### src/rtl/drive_mode_fsm.sv
// Drive-mode controller: arbitrates IR manual control against camera-driven search/track,
// with a manual watchdog, target-loss timeout and debounced camera direction.
module drive_mode_fsm #(
    parameter int                 IR_W           = 8,
    parameter int                 DIR_W          = 3,
    parameter int                 SPEED_W        = 2,
    parameter int                 HOLD_CYCLES    = 2_500_000,
    parameter int                 TIMEOUT_CYCLES = 50_000_000,
    parameter logic [IR_W-1:0]    IR_STOP        = 8'h00,
    parameter logic [IR_W-1:0]    IR_MANUAL      = 8'h01,
    parameter logic [IR_W-1:0]    IR_AUTO        = 8'h02,
    parameter logic [IR_W-1:0]    IR_DIR_BASE    = 8'h10,
    parameter logic [DIR_W-1:0]   DIR_SEARCH     = 3'd1,
    parameter logic [SPEED_W-1:0] SEARCH_SPEED   = 2'd1
) (
    input  logic               clk,
    input  logic               rst_n,
    input  logic               ir_valid,
    input  logic [IR_W-1:0]    ir_code,
    input  logic               cam_seen,
    input  logic [DIR_W-1:0]   cam_dir,
    input  logic [SPEED_W-1:0] speed,
    output logic [1:0]         mode_state,
    output logic [DIR_W-1:0]   drive_cmd,
    output logic [SPEED_W-1:0] drive_speed,
    output logic               drive_valid,
    output logic               timeout_flag
);

    localparam int TW  = $clog2(TIMEOUT_CYCLES + 1);
    localparam int HW  = $clog2(HOLD_CYCLES + 1);
    localparam int OFW = IR_W + 1;

    localparam logic [TW-1:0]  T_LAST   = TW'(TIMEOUT_CYCLES - 1);
    localparam logic [TW-1:0]  T_DONE   = TW'(TIMEOUT_CYCLES);
    localparam logic [HW-1:0]  H_LAST   = HW'(HOLD_CYCLES - 1);
    localparam logic [HW-1:0]  H_MAX    = HW'(HOLD_CYCLES);
    localparam logic [OFW-1:0] DIR_SPAN = OFW'(2 ** DIR_W);

    typedef enum logic [1:0] {
        S_IDLE   = 2'd0,
        S_MANUAL = 2'd1,
        S_SEARCH = 2'd2,
        S_TRACK  = 2'd3
    } state_t;

    state_t             state, state_nxt;
    logic [DIR_W-1:0]   cmd_nxt;
    logic [SPEED_W-1:0] speed_nxt;
    logic               valid_nxt, flag_nxt;
    logic [TW-1:0]      wd_cnt, wd_nxt, lost_cnt, lost_nxt;
    logic [HW-1:0]      seen_cnt, seen_nxt, hold_cnt, hold_nxt, run;
    logic [DIR_W-1:0]   cand_dir, cand_nxt;
    logic               enter;

    function automatic logic [TW-1:0] sat_inc_t(input logic [TW-1:0] v);
        return (v == T_DONE) ? v : v + TW'(1);
    endfunction

    function automatic logic [HW-1:0] sat_inc_h(input logic [HW-1:0] v);
        return (v == H_MAX) ? v : v + HW'(1);
    endfunction

    logic [OFW-1:0]   ir_off;
    logic             ir_stop, ir_manual, ir_auto, ir_dir_hit;
    logic [DIR_W-1:0] ir_dir;

    assign ir_off     = {1'b0, ir_code} - {1'b0, IR_DIR_BASE};
    assign ir_stop    = ir_valid && (ir_code == IR_STOP);
    assign ir_manual  = ir_valid && (ir_code == IR_MANUAL) && !ir_stop;
    assign ir_auto    = ir_valid && (ir_code == IR_AUTO) && !ir_stop && !ir_manual;
    assign ir_dir_hit = ir_valid && !ir_stop && !ir_manual && !ir_auto
                        && (ir_code >= IR_DIR_BASE) && (ir_off < DIR_SPAN);
    assign ir_dir     = ir_off[DIR_W-1:0];

    assign mode_state = state;

    always_comb begin
        state_nxt = state;
        cmd_nxt   = drive_cmd;
        flag_nxt  = 1'b0;
        wd_nxt    = wd_cnt;
        seen_nxt  = seen_cnt;
        lost_nxt  = lost_cnt;
        hold_nxt  = hold_cnt;
        cand_nxt  = cand_dir;
        run       = '0;
        enter     = 1'b0;

        case (state)
            S_IDLE: cmd_nxt = '0;
            S_MANUAL: begin
                // wd_cnt parks at T_DONE after firing so the pulse is not repeated
                if (ir_dir_hit) begin
                    cmd_nxt = ir_dir;
                    wd_nxt  = '0;
                end else if (wd_cnt == T_LAST) begin
                    cmd_nxt  = '0;
                    flag_nxt = 1'b1;
                    wd_nxt   = T_DONE;
                end else begin
                    wd_nxt = sat_inc_t(wd_cnt);
                end
            end
            S_SEARCH: begin
                cmd_nxt = DIR_SEARCH;
                if (cam_seen) begin
                    if (seen_cnt == H_LAST) begin
                        state_nxt = S_TRACK;
                        cmd_nxt   = cam_dir;
                        enter     = 1'b1;
                    end else begin
                        seen_nxt = sat_inc_h(seen_cnt);
                    end
                end else begin
                    seen_nxt = '0;
                end
            end
            S_TRACK: begin
                if (cam_seen) begin
                    // run = consecutive cycles cam_dir has equalled the candidate, this one included
                    lost_nxt = '0;
                    run      = (cam_dir == cand_dir) ? sat_inc_h(hold_cnt) : HW'(1);
                    cand_nxt = cam_dir;
                    hold_nxt = run;
                    if (run == H_MAX) cmd_nxt = cam_dir;
                end else begin
                    hold_nxt = '0;
                    if (lost_cnt == T_LAST) begin
                        state_nxt = S_SEARCH;
                        cmd_nxt   = DIR_SEARCH;
                        flag_nxt  = 1'b1;
                        enter     = 1'b1;
                    end else begin
                        lost_nxt = sat_inc_t(lost_cnt);
                    end
                end
            end
            default: state_nxt = S_IDLE;
        endcase

        if (ir_stop) begin
            state_nxt = S_IDLE;
            cmd_nxt   = '0;
            flag_nxt  = 1'b0;
            enter     = 1'b1;
        end else if (ir_manual) begin
            state_nxt = S_MANUAL;
            cmd_nxt   = '0;
            flag_nxt  = 1'b0;
            enter     = 1'b1;
        end else if (ir_auto) begin
            state_nxt = S_SEARCH;
            cmd_nxt   = DIR_SEARCH;
            flag_nxt  = 1'b0;
            enter     = 1'b1;
        end

        if (enter) begin
            wd_nxt   = '0;
            seen_nxt = '0;
            lost_nxt = '0;
            hold_nxt = '0;
            cand_nxt = cam_dir;
        end

        case (state_nxt)
            S_IDLE:   speed_nxt = '0;
            S_SEARCH: speed_nxt = SEARCH_SPEED;
            default:  speed_nxt = speed;
        endcase
        valid_nxt = (state_nxt != S_IDLE);
    end

    always_ff @(posedge clk or negedge rst_n) begin
        if (!rst_n) begin
            state        <= S_IDLE;
            drive_cmd    <= '0;
            drive_speed  <= '0;
            drive_valid  <= 1'b0;
            timeout_flag <= 1'b0;
            wd_cnt       <= '0;
            seen_cnt     <= '0;
            lost_cnt     <= '0;
            hold_cnt     <= '0;
            cand_dir     <= '0;
        end else begin
            state        <= state_nxt;
            drive_cmd    <= cmd_nxt;
            drive_speed  <= speed_nxt;
            drive_valid  <= valid_nxt;
            timeout_flag <= flag_nxt;
            wd_cnt       <= wd_nxt;
            seen_cnt     <= seen_nxt;
            lost_cnt     <= lost_nxt;
            hold_cnt     <= hold_nxt;
            cand_dir     <= cand_nxt;
        end
    end

endmodule

### config.mk
export PLATFORM = ihp-sg13g2
export DESIGN_NAME = drive_mode_fsm
export DESIGN_NICKNAME = d
export VERILOG_FILES = /design/src/rtl/drive_mode_fsm.sv
export SDC_FILE = /design/constraint.sdc
export NUM_CORES = 1
export LEC_CHECK = 0
export ABC_CLOCK_PERIOD_IN_PS = 2100
export BUFFER_PORTS_ARGS = -buffer_cell sg13g2_buf_2
export CORE_MARGIN = 25
export CORE_UTILIZATION = 32
export DETAILED_ROUTE_END_ITERATION = 10
export MAX_ROUTING_LAYER = Metal4
export PLACE_DENSITY = 0.45
export RECOVER_POWER = 50
export SYNTH_ARGS = -nofsm -noshare
export SYNTH_HDL_FRONTEND = slang
export SYNTH_SLANG_ARGS = --single-unit
### constraint.sdc
create_clock -name clk -period 2.1 [get_ports clk]
set_input_delay 0.42 -clock clk [delete_from_list [all_inputs] [get_ports clk]]
set_output_delay 0.42 -clock clk [all_outputs]
set_load 0.005 [all_outputs]
# After elaboration in Yosys (flattened, before gate mapping)
# Cells that the tools add are included.
# Widths: inputs -> output; s select.
[classes]
eq_ne = 23
n_lt_le_gt_ge = 2
muxes = 57
add_sub_neg = 5
reduce_logical = 27
[op_table]
columns = ["operator", "count"]
rows = [
  ["$mux 26", 10],
  ["$mux 22", 10],
  ["$eq 26x26->1 const B", 4],
  ["$eq 22x22->1 const B", 4],
  ["$add 26x1->26 const B", 2],
  ["$add 22x1->22 const B", 2],
  ["$mux 3", 13],
  ["$ne 6x6->1 const B", 3],
  ["$mux 2", 7],
  ["$mux 1", 12],
  ["$ne 3x3->1 const B", 4],
  ["$pmux 3 s4", 1],
  ["$logic_and 1x1->1", 11],
  ["$reduce_bool 2->1", 5],
  ["$lt 9x4->1 const B", 1],
  ["$reduce_and 3->1", 3],
  ["$sub 8x5->9 const B", 1],
  ["$eq 8x1->1 const B", 1],
  ["$eq 8x2->1 const B", 1],
  ["$ge 8x5->1 const B", 1],
  ["$logic_not 8->1", 1],
  ["$pmux 2 s2", 2],
  ["$eq 2x2->1 const B", 3],
  ["$logic_not 2->1", 2],
  ["other kinds (6)", 10],
]
[totals]
output_inout_bits = 9
elab_cells = 124
in_bits = 17
register_bits = 108

# Logic depth before layout (Yosys ltp)
# Gate-level depths: netlist of run 1.
[logic_depth]
ltp_word = 15
depth_mapped = 12
ltp_nobuf = 7

# Worst setup path after synthesis of run 1
# Ideal clock, no wire load.
[synth_path]
path_type = "in2reg"
from = "input port cam_seen"
to = "register wd_cnt[21]"
n_path_buf = 3
arrival_time_ns = 1.542
path_stages = 10
setup_slack_ns = 0.440
cell_sequence = "buf_1 > nand2_1 > nor4_1 > nand3_1 > buf_4 > and3_2 > buf_8 > a21oi_2 > nand3_1 > mux2_1"
[synth_via]
elab_chain_len = 7
elab_cells_between_ends = 10
cone_classes = "eq/ne: 1; mux: 7; reduce/logical: 2"
[synth_lines]
columns = ["element", "line_no", "text"]
rows = [
  ["start: declaration", "20", "input logic cam_seen,"],
  ["$mux 1 (on tied branches)", "120, 107", ""],
  ["$pmux 1 s2 *", "90", "case (state)"],
  ["$mux 1 *", "152", "end else if (ir_auto) begin"],
  ["$mux 1 *", "147", "end else if (ir_manual) begin"],
  ["$mux 1 *", "142", "if (ir_stop) begin"],
  ["$ne 4x4->1 (no source line) or $reduce_bool 2->1 (tied branches)", "--", ""],
  ["$reduce_and 2->1 (no source line)", "--", ""],
  ["end signal: assignment", "193", "wd_cnt <= wd_nxt;"],
  ["end: declaration", "51", "logic [TW-1:0] wd_cnt, wd_nxt, lost_cnt, lost_nxt;"],
]
# Every way passes the cells marked *; elsewhere a longest branch is shown, timed or not.
# A chain may end at the register's enable or synchronous reset.

# Worst setup path after layout of run 1
[layout_path]
from = "register lost_cnt[12]"
to = "register lost_cnt[18]"
[layout_via]
elab_chain_len = 9
elab_cells_between_ends = 18
cone_classes = "add/sub: 1; eq/ne: 4; mux: 11; reduce/logical: 2"
[layout_lines]
columns = ["element", "line_no", "text"]
rows = [
  ["start: declaration", "51", ""],
  ["start signal: assignment", "195", "lost_cnt <= lost_nxt;"],
  ["$eq 26x26->1", "129", "if (lost_cnt == T_LAST) begin"],
  ["$mux 1", "129", ""],
  ["$mux 1", "120", "if (cam_seen) begin"],
  ["$pmux 1 s2", "90", ""],
  ["$mux 1", "152", ""],
  ["$mux 1", "147", ""],
  ["$mux 1", "142", ""],
  ["$ne 3x3->1 (no source line) or $reduce_bool 2->1 (tied branches)", "--", ""],
  ["$reduce_and 3->1 (no source line)", "--", ""],
]
# Several ways; a longest one is shown, not always the timed one. The select of a mux whose other input is x is not followed.

==> impl_summary.txt, run 1 <==
----------------------------------------------------
[Floorplanning]
  Row cnt ... 51
  Placeable core region ... around 37,000 um2
  Initial Util ... between 30% and 40%
  Number of well-tap cells placed ... 0
  Number of placed I/O pins ... 26
  Die height ... between 200 and 250 um
  Area of the die ... between 50,000 and 60,000 um2
  Die width ... around 240 um

[STA]
  Setup-violating endpoint count in the final report ... 0
  Max-fanout violation count ... 1
  Final number of max-transition violations ... 0
  Max transition margin ... around 80%
  RSZ-0062 raised after global routing ... no
  Setup TNS ... 0 ps
  Final critical delay including setup and external delays ... 1846 ps
  Maximum achievable frequency ... about 540 MHz
  Measured slew at the worst slew-check pin ... 447.0 ps
  Count of endpoints failing hold in the final timing report ... 0
  Final cycle utilization of the critical path ... ~88%
  Final Hold Slack ... 267.4 ps
  Skew final ... ~5.2 ps

[GRT]
  Number of global-route vias before repair ... about 5.9k
  Pin count of the biggest net entering global routing ... 17
  Antenna violations before repair ... 0
  Aggregate global-route resource usage ... roughly 7.7%
  Global-route wire length before repair ... 38,760 um
  Total congestion overflow after global routing ... 0

[Synthesis]
  Cell taking the most area after synthesis ... sg13g2_dfrbpq_1
  Syn Area/Cell ... 14.98 um2
  Number of distinct library cells after synthesis ... 33
  Synthesized area ... 12,090 um2
  Synth Net Count ... between 800 and 900
  Portion of synthesized cell area occupied by the leading cell type ... 43.78%
  Dominant cells by area after synthesis ... sg13g2_dfrbpq_1 (44%), sg13g2_o21ai_1 (6.0%), sg13g2_nand4_1 (4.0%)
  Gate count after technology mapping ... 807
  Flip-flop and latch count after synthesis ... around 110
  Sequential area share after synthesis ... a little over two fifths
  Count of yosys warnings during synthesis ... 1

[Outcome]
  Violations in the final reports ... fanout limit
  Run status ... finished, violations left

[Clock network]
  # resized after CTS ... 0
  Maximum clock path buffer count ... 2
  Depth of the CTS H-tree ... 4
  Clock Pin Slew Worst Setup and Hold Paths ... about 30 ps
  Worst-Skew Late Latency ... roughly 300 ps
  Clock sinks ... around 110
  Clock buffers created by TritonCTS ... 17
  Cell at the root of the clock tree ... sg13g2_buf_8
  Cts-stage hold buffer count ... 0
  CTS tree ... done

[Worst setup path]
  Most Frequent Cell on Critical Path ... sg13g2_buf_1
  Critical path's largest stage delay ... 260 ps
  Data required time at the worst endpoint ... 2280 ps
  CP Cell Sequence ... nand4_1 > nor4_2 > nand4_1 > buf_1 > and3_2 > buf_1 > nand2b_1 > buf_1 > a21oi_1
  CP startpoint kind ... flop
  Worst Setup Path Type ... reg -> reg
  Worst path arrival time ... about 2000 ps
  Max stage delay cell, worst path ... sg13g2_nand4_1
  Endpoint kind of the worst setup timing path ... flop
  Crit Path Max Fanout ... 7

[Finish]
  Number of filler instances in the final layout ... 2,434
  Fin cells ... 870
  Area overhead of the layout relative to synthesis ... 8.047%
  Share of cells above drive strength 1 ... 5.977%
  ANT cells ... 0
  Layout Nets ... ~890

[Flow run]
  Maximum capacitance violations ... 0

[Power]
  Power density normalized to cell area ... ~440 nW/um2
  Highest ir drop seen on vdd ... around 0.0046 V
  Static leakage power ... ~1.6 uW

[Detailed routing]
  Remaining routing DRC violations ... 0
  Total wire length after detailed routing ... around 24,000 um
  Total vias in the final route ... 5,716
  First-pass iteration count of the detailed router ... 4
  Drt wl/cell ... 27.89 um
  Number of DRC markers after the initial detailed-route iteration ... approximately 340
  Count of antenna-violating nets left after detailed routing ... 0
  Average via count per standard cell ... around 6.6

[Placement]
  Dpl cells ... around 850
  Post-detail-place hpwl ... about 19,000 um
  Input/output buffers ... 25
  Routability congestion estimate from global placement ... between 0.5 and 0.6

[Worst hold path]
  Class of the worst hold path ... in -> reg

----------------------------------------------------
-- cells in the mapped netlist, drive strengths merged --
cell type / count
nor2b: 18
and2: 27
dfrbpq: 108
or2: 15
nand3b: 9
o21ai: 80
a21oi: 43
nand2: 55
buf: 64
a221oi: 8
xor2: 9
and4: 13
mux2: 5
nand4: 44
or3: 16
nor2: 59
nor3: 31
a21o: 15
nand3: 38
nand2b: 33
a22oi: 13
xnor2: 22
or4: 6
nor4: 23
inv: 40
and3: 13
-- registers in the layout (all words and copies together) (netlist names) --
| register | count |
|---|---|
| lost_cnt | 26 |
| seen_cnt | 22 |
| wd_cnt | 26 |
| drive_valid | 1 |
| drive_speed | 2 |
| timeout_flag | 1 |
| drive_cmd | 3 |
| cand_dir | 3 |
| mode_state | 2 |
| hold_cnt | 22 |
-- critical path: cells and delay by family (launching register included) --
| kind | cells | cell delay, ps |
|---|---|---|
| and+or+nand+nor | 5 | 960 |
| AOI/OAI and AO/OA | 1 | 60 |
| DFF | 1 | 220 |
| buffers and inverters | 3 | 460 |
-- path summary, 6_finish.rpt --
kind / to / from / cells past startpoint / slack (ps)
setup / recovery: lost_cnt[18] / lost_cnt[12] / 9 / 250
hold / removal: drive_speed[1] / speed[1] / 2 / 270
setup reg to reg: lost_cnt[18] / lost_cnt[12] / 9 / 250
hold reg to reg: cand_dir[2] / cand_dir[2] / 2 / 300
max in group asynchronous: hold_cnt[14] / rst_n / 4 / 940
min in group asynchronous: mode_state[0] / rst_n / 2 / 570
-- final cells by class --
class / instances / area (um2) / area share [%]
Multi-Input combinational cell: 595 / 5958 / 45.63
Sequential cell: 108 / 5291 / 40.52
Timing Repair Buffer: 106 / 820.1 / 6.280
Clock buffer: 17 / 749.3 / 5.739
Inverter: 40 / 217.7 / 1.667
Clock inverter: 4 / 21.77 / 0.1667
-- cells by family after synthesis --
family	synth area share [%]
simple gates	31.71
compound gates	13.12
flops	43.78
buf+inv	6.921
xor+xnor	3.723
mux	0.7507
-- report_power, final --
group          switching, uW  internal [uW]  total, uW
Sequential               206           3160       3370
Combinational            315            259        574
Clock                    613           1150       1760
Total                   1130           4570       5710
-- layer usage --
layer | wire length [um] | track usage, % | share of wire (%)
Metal4 | 351 | 0 | 1.4
Metal3 | 10500 | 8.570 | 43
Metal5 | 0 | - | 0
Metal2 | 13420 | 14.30 | 55
-- what timing repair did --
| action | 4_1_cts | 5_1_grt |
|---|---|---|
| hold endpoints to repair | 0 | 0 |
| setup buffers | 0 | 3 |
| endpoints found under the setup margin | 0 | 3 |
-- cells in the final DEF (no fill, tap or decap), types with 12 or more instances in the layout --
| cell type | instances |
|---|---|
| sg13g2_a21o_1 | 15 |
| sg13g2_a21oi_1 | 39 |
| sg13g2_a22oi_1 | 13 |
| sg13g2_and2_1 | 27 |
| sg13g2_and3_1 | 12 |
| sg13g2_and4_1 | 13 |
| sg13g2_buf_1 | 81 |
| sg13g2_buf_16 | 16 |
| sg13g2_buf_2 | 24 |
| sg13g2_dfrbpq_1 | 108 |
| sg13g2_inv_1 | 44 |
| sg13g2_nand2_1 | 55 |
| sg13g2_nand2b_1 | 33 |
| sg13g2_nand3_1 | 38 |
| sg13g2_nand4_1 | 44 |
| sg13g2_nor2_1 | 58 |
| sg13g2_nor2b_1 | 18 |
| sg13g2_nor3_1 | 31 |
| sg13g2_nor4_1 | 19 |
| sg13g2_o21ai_1 | 80 |
| sg13g2_or2_1 | 15 |
| sg13g2_or3_1 | 16 |
| sg13g2_xnor2_1 | 22 |
-- through the flow --
step | power (uW) | utilization, % | setup slack (ps) | instance area (um2)
after CTS | 5758 | 35.00 | 178.9 | 13050
after floorplan | 3790 | - | 440.1 | 12090
after global routing | 5943 | 35.02 | 67.42 | 13060
after detailed placement | 3978 | 32.93 | 145.0 | 12280
final | 5707 | 35.02 | 253.6 | 13060
after global placement | 3962 | 32.93 | 163.0 | 12280
Note: power is estimated with default switching activity, not from simulation.
==> run 2: changes to the inputs <==
--- a/config.mk
+++ b/config.mk
@@ -7,7 +7,6 @@
 export LEC_CHECK = 0
 export ABC_CLOCK_PERIOD_IN_PS = 2100
 export BUFFER_PORTS_ARGS = -buffer_cell sg13g2_buf_2
-export CORE_MARGIN = 25
 export CORE_UTILIZATION = 32
 export DETAILED_ROUTE_END_ITERATION = 10
 export MAX_ROUTING_LAYER = Metal4
==> impl_summary.txt, run 2 (synthesis results as in run 1) <==
----------------------------------------------------
[Floorplanning]
  Number of well-tap cells placed ... 0
  Area of the die ... 52,600 um2
  Die width ... between 200 and 250 um
  Placeable core region ... roughly 37,000 um2
  Number of placed I/O pins ... 26
  Die height ... ~230 um
  Initial Util ... between 30% and 40%
  Row cnt ... just over 50

[Detailed routing]
  First-pass iteration count of the detailed router ... 4
  Number of DRC markers after the initial detailed-route iteration ... approximately 320
  Drt wl/cell ... roughly 28 um
  Count of antenna-violating nets left after detailed routing ... 0
  Average via count per standard cell ... roughly 6.8
  Total wire length after detailed routing ... 23,870 um
  Remaining routing DRC violations ... 0
  Total vias in the final route ... around 6k

[STA]
  Count of endpoints failing hold in the final timing report ... 0
  Final number of max-transition violations ... 0
  Setup TNS ... 0 ps
  Final cycle utilization of the critical path ... between 80% and 90%
  Skew final ... roughly 2.9 ps
  Max transition margin ... approximately 82%
  Measured slew at the worst slew-check pin ... between 400 and 500 ps
  Maximum achievable frequency ... around 540 MHz
  Setup-violating endpoint count in the final report ... 0
  Final Hold Slack ... roughly 270 ps
  RSZ-0062 raised after global routing ... no
  Final critical delay including setup and external delays ... approximately 1800 ps
  Max-fanout violation count ... 1

[Worst setup path]
  Data required time at the worst endpoint ... 2260 ps
  Worst path arrival time ... 2000 ps
  Endpoint kind of the worst setup timing path ... flop
  CP startpoint kind ... flop
  Crit Reg-Reg Endpoint ... lost_cnt[23]
  Critical register-to-register path startpoint ... lost_cnt[14]
  Crit Path Max Fanout ... 8
  Register-to-Register Path Depth ... 9
  Slack of the worst reg-to-reg path ... 260 ps
  Worst Setup Path Type ... reg -> reg

[Clock network]
  Worst-Skew Late Latency ... approximately 300 ps
  Clock sinks ... 108
  Cell at the root of the clock tree ... sg13g2_buf_8
  # resized after CTS ... 0
  Cts-stage hold buffer count ... 0
  Clock Pin Slew Worst Setup and Hold Paths ... ~30 ps
  CTS tree ... done
  Depth of the CTS H-tree ... 4
  # Post-CTS Setup Buffers ... 0
  Clock buffers created by TritonCTS ... 17
  Maximum clock path buffer count ... 2

[GRT]
  Total congestion overflow after global routing ... 0
  Pin count of the biggest net entering global routing ... 17
  Global-route wire length before repair ... about 38,000 um
  Antenna violations before repair ... 0
  Number of global-route vias before repair ... 5,891
  Aggregate global-route resource usage ... approximately 8.5%

[Finish]
  Number of filler instances in the final layout ... roughly 2.5k
  Area overhead of the layout relative to synthesis ... 8.107%
  Leading cell type in the layout, fill and taps excluded ... sg13g2_dfrbpq_1
  Layout Nets ... between 800 and 900
  Top Registers ... lost_cnt: 26 flops, wd_cnt: 26 flops
  Share of cells above drive strength 1 ... 6.729%
  ANT cells ... 0
  Final instance area ... between 10,000 and 15,000 um2
  Leading cell types in the layout, fill and taps excluded ... sg13g2_dfrbpq_1 (108), sg13g2_o21ai_1 (80), sg13g2_buf_1 (67), sg13g2_nor2_1 (58), sg13g2_nand2_1 (55)

[Power]
  Overall power ... around 5700 uW
  Static leakage power ... approximately 1.6 uW
  Highest ir drop seen on vdd ... about 0.0060 V
  Power density normalized to cell area ... 437.2 nW/um2

[Placement]
  Post-detail-place hpwl ... 18,140 um
  Routability congestion estimate from global placement ... 0.5917
  Placed instance area ... 12,300 um2
  Input/output buffers ... 25

[Worst hold path]
  Class of the worst hold path ... in -> reg
  Hold path depth ... 2
  Source of the worst hold timing path ... speed[1]
  Endpoint, Worst Hold ... drive_speed[1]

[Outcome]
  Run status ... finished, violations left
  Violations in the final reports ... fanout limit

[Flow run]
  Maximum capacitance violations ... 0

----------------------------------------------------
run 2: changes by cell type in the layout (fill, tap and decap cells not counted):
cell,change
sg13g2_buf_8,+3
sg13g2_buf_1,-14
sg13g2_buf_2,+1
sg13g2_buf_4,+2
run 2: power by group:
| part | internal [uW] | total, uW | switching, uW |
|---|---|---|---|
| sequential | 3160 | 3380 | 210 |
| clock | 1150 | 1760 | 615 |
| combinational | 261 | 574 | 313 |
run 2: stage by stage:
| stage | util (%) | worst slack, ps | cells |
|---|---|---|---|
| floorplan | - | 440.1 | 807 |
| global placement | 32.91 | 187.5 | 841 |
| detailed placement | 32.91 | 144.9 | 841 |
| CTS | 34.97 | 222.1 | 862 |
| global route | 34.95 | 62.52 | 862 |
| finish | 34.95 | 256.7 | 862 |
run 2: worst max path at each step:
stage	start	endpoint	slack, ps	depth (start not counted)
after global placement	ir_code[6]	wd_cnt[20]	190	11
after CTS	wd_cnt[12]	wd_cnt[13]	220	9
after global routing	lost_cnt[15]	lost_cnt[23]	60	9
after detailed placement	cam_seen	hold_cnt[20]	140	9
final	lost_cnt[14]	lost_cnt[23]	260	9
after floorplan	cam_seen	wd_cnt[21]	440	10
run 2: critical path: stages, from the launching register on:
cell             delay, ps
sg13g2_dfrbpq_1        220
sg13g2_nand3_1         160
sg13g2_nor4_2          290
sg13g2_and4_1          220
sg13g2_a22oi_1         140
sg13g2_buf_1           130
sg13g2_nor2_1          240
sg13g2_buf_1           150
sg13g2_o21ai_1          70
sg13g2_a21oi_1          80
run 2: area by class of cell:
| class | instances | area [um2] | share of cell area, % |
|---|---|---|---|
| clock buffers | 17 | 749.3 | 5.735 |
| clock inverters | 4 | 21.77 | 0.1666 |
| inverters | 40 | 217.7 | 1.666 |
| multi-input cells | 595 | 5958 | 45.60 |
| flip-flops and latches | 108 | 5291 | 40.49 |
| repair buffers | 98 | 827.4 | 6.332 |
run 2: per-layer routing:
metal	part of all wire, %	vias to the layer above	wire length, um	GRT usage (%)
Metal1	-	3027	-	-
Metal2	53	2726	12720	14.93
Metal3	45	85	10770	10.13
Metal4	1.6	0	378	0
Metal5	0	-	0	-
==> run 3: changes to the inputs <==
--- a/config.mk
+++ b/config.mk
@@ -5,12 +5,13 @@
 export SDC_FILE = /design/constraint.sdc
 export NUM_CORES = 1
 export LEC_CHECK = 0
+export ABC_AREA = 1
 export ABC_CLOCK_PERIOD_IN_PS = 2100
 export BUFFER_PORTS_ARGS = -buffer_cell sg13g2_buf_2
 export CORE_UTILIZATION = 32
 export DETAILED_ROUTE_END_ITERATION = 10
 export MAX_ROUTING_LAYER = Metal4
-export PLACE_DENSITY = 0.45
+export PLACE_DENSITY = 0.46
 export RECOVER_POWER = 50
 export SYNTH_ARGS = -nofsm -noshare
 export SYNTH_HDL_FRONTEND = slang
==> impl_summary.txt, run 3 <==
----------------------------------------------------
[GRT]
  Aggregate global-route resource usage ... 8.085%
  Number of global-route vias before repair ... between 5k and 6k
  Antenna violations before repair ... 0
  Global-route wire length before repair ... about 33,000 um
  Total congestion overflow after global routing ... 0
  Pin count of the biggest net entering global routing ... 17

[Synthesis]
  Sequential area share after synthesis ... around half
  Xor and xnor area share after synthesis ... under 10%
  Synthesized area ... around 11,000 um2
  Portion of synthesized cell area occupied by the leading cell type ... between 40% and 50%
  Main combinational cell family by area after synthesis ... simple AND/OR/NAND/NOR gates
  Complex-gate fraction of the synthesized area ... 5.474%
  Library cell with the highest instance count after synthesis ... sg13g2_nor2_1
  Gate count after technology mapping ... about 760
  Most used flip-flop cell after synthesis ... sg13g2_dfrbpq_1
  Number of distinct library cells after synthesis ... 30
  Count of yosys warnings during synthesis ... 1
  Syn Area/Cell ... about 14 um2
  Ranking of synthesized cells by instance count ... sg13g2_nor2_1 (136), sg13g2_dfrbpq_1 (108), sg13g2_nand2_1 (103), sg13g2_inv_1 (101), sg13g2_nor3_1 (75)
  Simple logic cell fraction of the synthesized area ... between 30% and 40%
  Cell taking the most area after synthesis ... sg13g2_dfrbpq_1
  Synth Net Count ... around 800
  Flip-flop and latch count after synthesis ... about 110
  Multiplexer share of the synthesized area ... less than 1%
  Dominant cells by area after synthesis ... sg13g2_dfrbpq_1 (49%), sg13g2_nor2_1 (9.2%), sg13g2_nand2_1 (7.0%)

[Finish]
  ANT cells ... 0
  Area used by sequential logic in the layout ... roughly 5300 um2
  Number of filler instances in the final layout ... ~2.2k
  Layout Nets ... 943
  Area overhead of the layout relative to synthesis ... 19.67%
  Leading cell types in the layout, fill and taps excluded ... sg13g2_buf_1 (132), sg13g2_nor2_1 (124), sg13g2_dfrbpq_1 (104), sg13g2_inv_1 (102), sg13g2_nand2_1 (84)
  Multi-input gate area in the final layout ... 4941 um2
  Top Registers ... lost_cnt: 26 flops, wd_cnt: 26 flops
  Leading cell type in the layout, fill and taps excluded ... sg13g2_buf_1
  Fin cells ... between 900 and 1k
  Share of cells above drive strength 1 ... roughly 15%

[Worst setup path]
  Data required time at the worst endpoint ... about 2300 ps
  Register-to-Register Path Depth ... 16
  Slack of the worst reg-to-reg path ... 50 ps
  Worst path arrival time ... around 2200 ps
  Crit Reg-Reg Endpoint ... drive_cmd[1]
  Crit Path Max Fanout ... 3
  CP startpoint ... hold_cnt[3]
  Endpoint kind of the worst setup timing path ... flop
  CP startpoint kind ... flop
  Worst Setup Path Type ... reg -> reg
  Crit path to ... drive_cmd[1]
  Critical register-to-register path startpoint ... hold_cnt[3]

[Detailed routing]
  First-pass iteration count of the detailed router ... 4
  Remaining routing DRC violations ... 0
  Average via count per standard cell ... between 5 and 6
  Sum of Metal3 wire segment lengths after detailed routing ... a little over 9000 um
  Detail Route Metal4 WL ... approximately 340 um
  Count of antenna-violating nets left after detailed routing ... 0
  Routed Metal2 length ... 10,910 um
  Number of DRC markers after the initial detailed-route iteration ... around 270
  Total vias in the final route ... around 5.4k
  Drt wl/cell ... about 22 um
  Total wire length after detailed routing ... between 20,000 and 25,000 um

[Floorplanning]
  Area of the die ... between 40,000 and 50,000 um2
  Die height ... around 220 um
  Die width ... approximately 220 um
  Row cnt ... 48
  Placeable core region ... about 33,000 um2
  Number of placed I/O pins ... 26
  Number of well-tap cells placed ... 0
  Initial Util ... about 32%

[Power]
  Overall power ... between 5000 and 6000 uW
  Static leakage power ... 1.319 uW
  Highest ir drop seen on vdd ... about 0.0099 V
  Power density normalized to cell area ... around 410 nW/um2

[Clock network]
  Clock Pin Slew Worst Setup and Hold Paths ... 30 ps
  Depth of the CTS H-tree ... 4
  Clock sinks ... 108
  Maximum clock path buffer count ... 2
  Clock buffers created by TritonCTS ... 17
  Cell at the root of the clock tree ... sg13g2_buf_8
  CTS tree ... done
  Worst-Skew Late Latency ... about 300 ps

[Placement]
  Dpl cells ... between 800 and 900
  Pre-CTS setup slack ... -142.3 ps
  Routability congestion estimate from global placement ... about 0.65
  Post-detail-place hpwl ... 15,790 um
  Input/output buffers ... 25

[STA]
  Count of endpoints failing hold in the final timing report ... 0
  RSZ-0062 raised after global routing ... yes
  Final cycle utilization of the critical path ... between 90% and 100%
  Measured slew at the worst slew-check pin ... approximately 380 ps
  Skew final ... between 3 and 4 ps
  Setup TNS ... 0 ps
  Final Hold Slack ... between 200 and 300 ps
  Final critical delay including setup and external delays ... between 2000 and 2500 ps
  Max-fanout violation count ... 1
  Max transition margin ... between 80% and 90%
  Setup-violating endpoint count in the final report ... 0
  Final number of max-transition violations ... 0
  Final setup margin ... 48.91 ps
  Maximum achievable frequency ... between 400 and 500 MHz

[Outcome]
  Run status ... finished, violations left
  Violations in the final reports ... fanout limit

[Flow run]
  Maximum capacitance violations ... 0

[Worst hold path]
  Class of the worst hold path ... in -> reg

----------------------------------------------------
[run 3: cell types whose count changed after synthesis, sizes merged, moves of 27 or more]
cell | previous run | this run
nor2 | 59 | 139
nand2 | 55 | 118
a21oi | 43 | 16
o21ai | 80 | 32
nand2b | 33 | 5
nor3 | 31 | 86
inv | 40 | 106
buf | 64 | 17
[run 3: worst min path at each step]
stage	endpoint	start	slack, ps	cells after the start
after global placement	wd_cnt[2]	wd_cnt[2]	280	2
after global routing	drive_speed[1]	speed[1]	250	2
after floorplan	lost_cnt[23]	lost_cnt[23]	260	2
final	drive_speed[1]	speed[1]	270	2
after detailed placement	wd_cnt[2]	wd_cnt[2]	280	2
after CTS	drive_speed[1]	speed[1]	250	2
[run 3: cell type report]
class / count / share of cell area (%)
inverter: 106 / 4.631
timing repair buffer: 162 / 9.687
multi-input combinational: 531 / 38.45
clock buffer: 17 / 5.832
sequential: 108 / 41.23
clock inverter: 4 / 0.1694
[run 3: worst max-delay path, cell delays in order, from the launching register on]
cell,delay [ps]
sg13g2_dfrbpq_1,190
sg13g2_inv_2,50
sg13g2_nor3_2,100
sg13g2_nand4_1,190
sg13g2_nor3_2,130
sg13g2_nand4_1,180
sg13g2_nor3_2,130
sg13g2_nand3_1,180
sg13g2_buf_2,120
sg13g2_a21oi_1,80
sg13g2_nand2_2,80
sg13g2_nor3_2,110
sg13g2_nand3_1,110
sg13g2_nand2_2,60
sg13g2_buf_1,80
sg13g2_nand4_1,90
sg13g2_nand2_1,50
[run 3: through the flow]
step / cell area (um2) / utilization (%)
global route: 12850 / 38.72
CTS: 12500 / 37.66
detailed placement: 11720 / 35.33
global placement: 11720 / 35.33
floorplan: 10740 / -
finish: 12850 / 38.72
[run 3: cell families after synthesis]
group / after synthesis
buf+inv: 123
simple gates: 459
xor+xnor: 10
flops: 108
mux: 2
compound gates: 60
[run 3: where the power goes]
group	internal, uW	switching [uW]	total, uW
registers	2980	64.9	3040
clock network	1150	613	1760
logic	193	306	499
total	4320	984	5300
[run 3: layer usage]
metal / share of wire, % / track usage [%] / vias to the layer above
Metal4: 1.7 / 0 / 0
Metal2: 53 / 13.91 / 2381
Metal3: 45 / 9.834 / 64
Metal5: 0 / - / -
Metal1: - / - / 2905
[run 3: repair_timing]
action | CTS | global route
pin swaps | 0 | 23
setup endpoints to repair | 1 | 51
gates resized for setup | 1 | 60
hold buffers | 0 | 0
setup buffers | 0 | 16
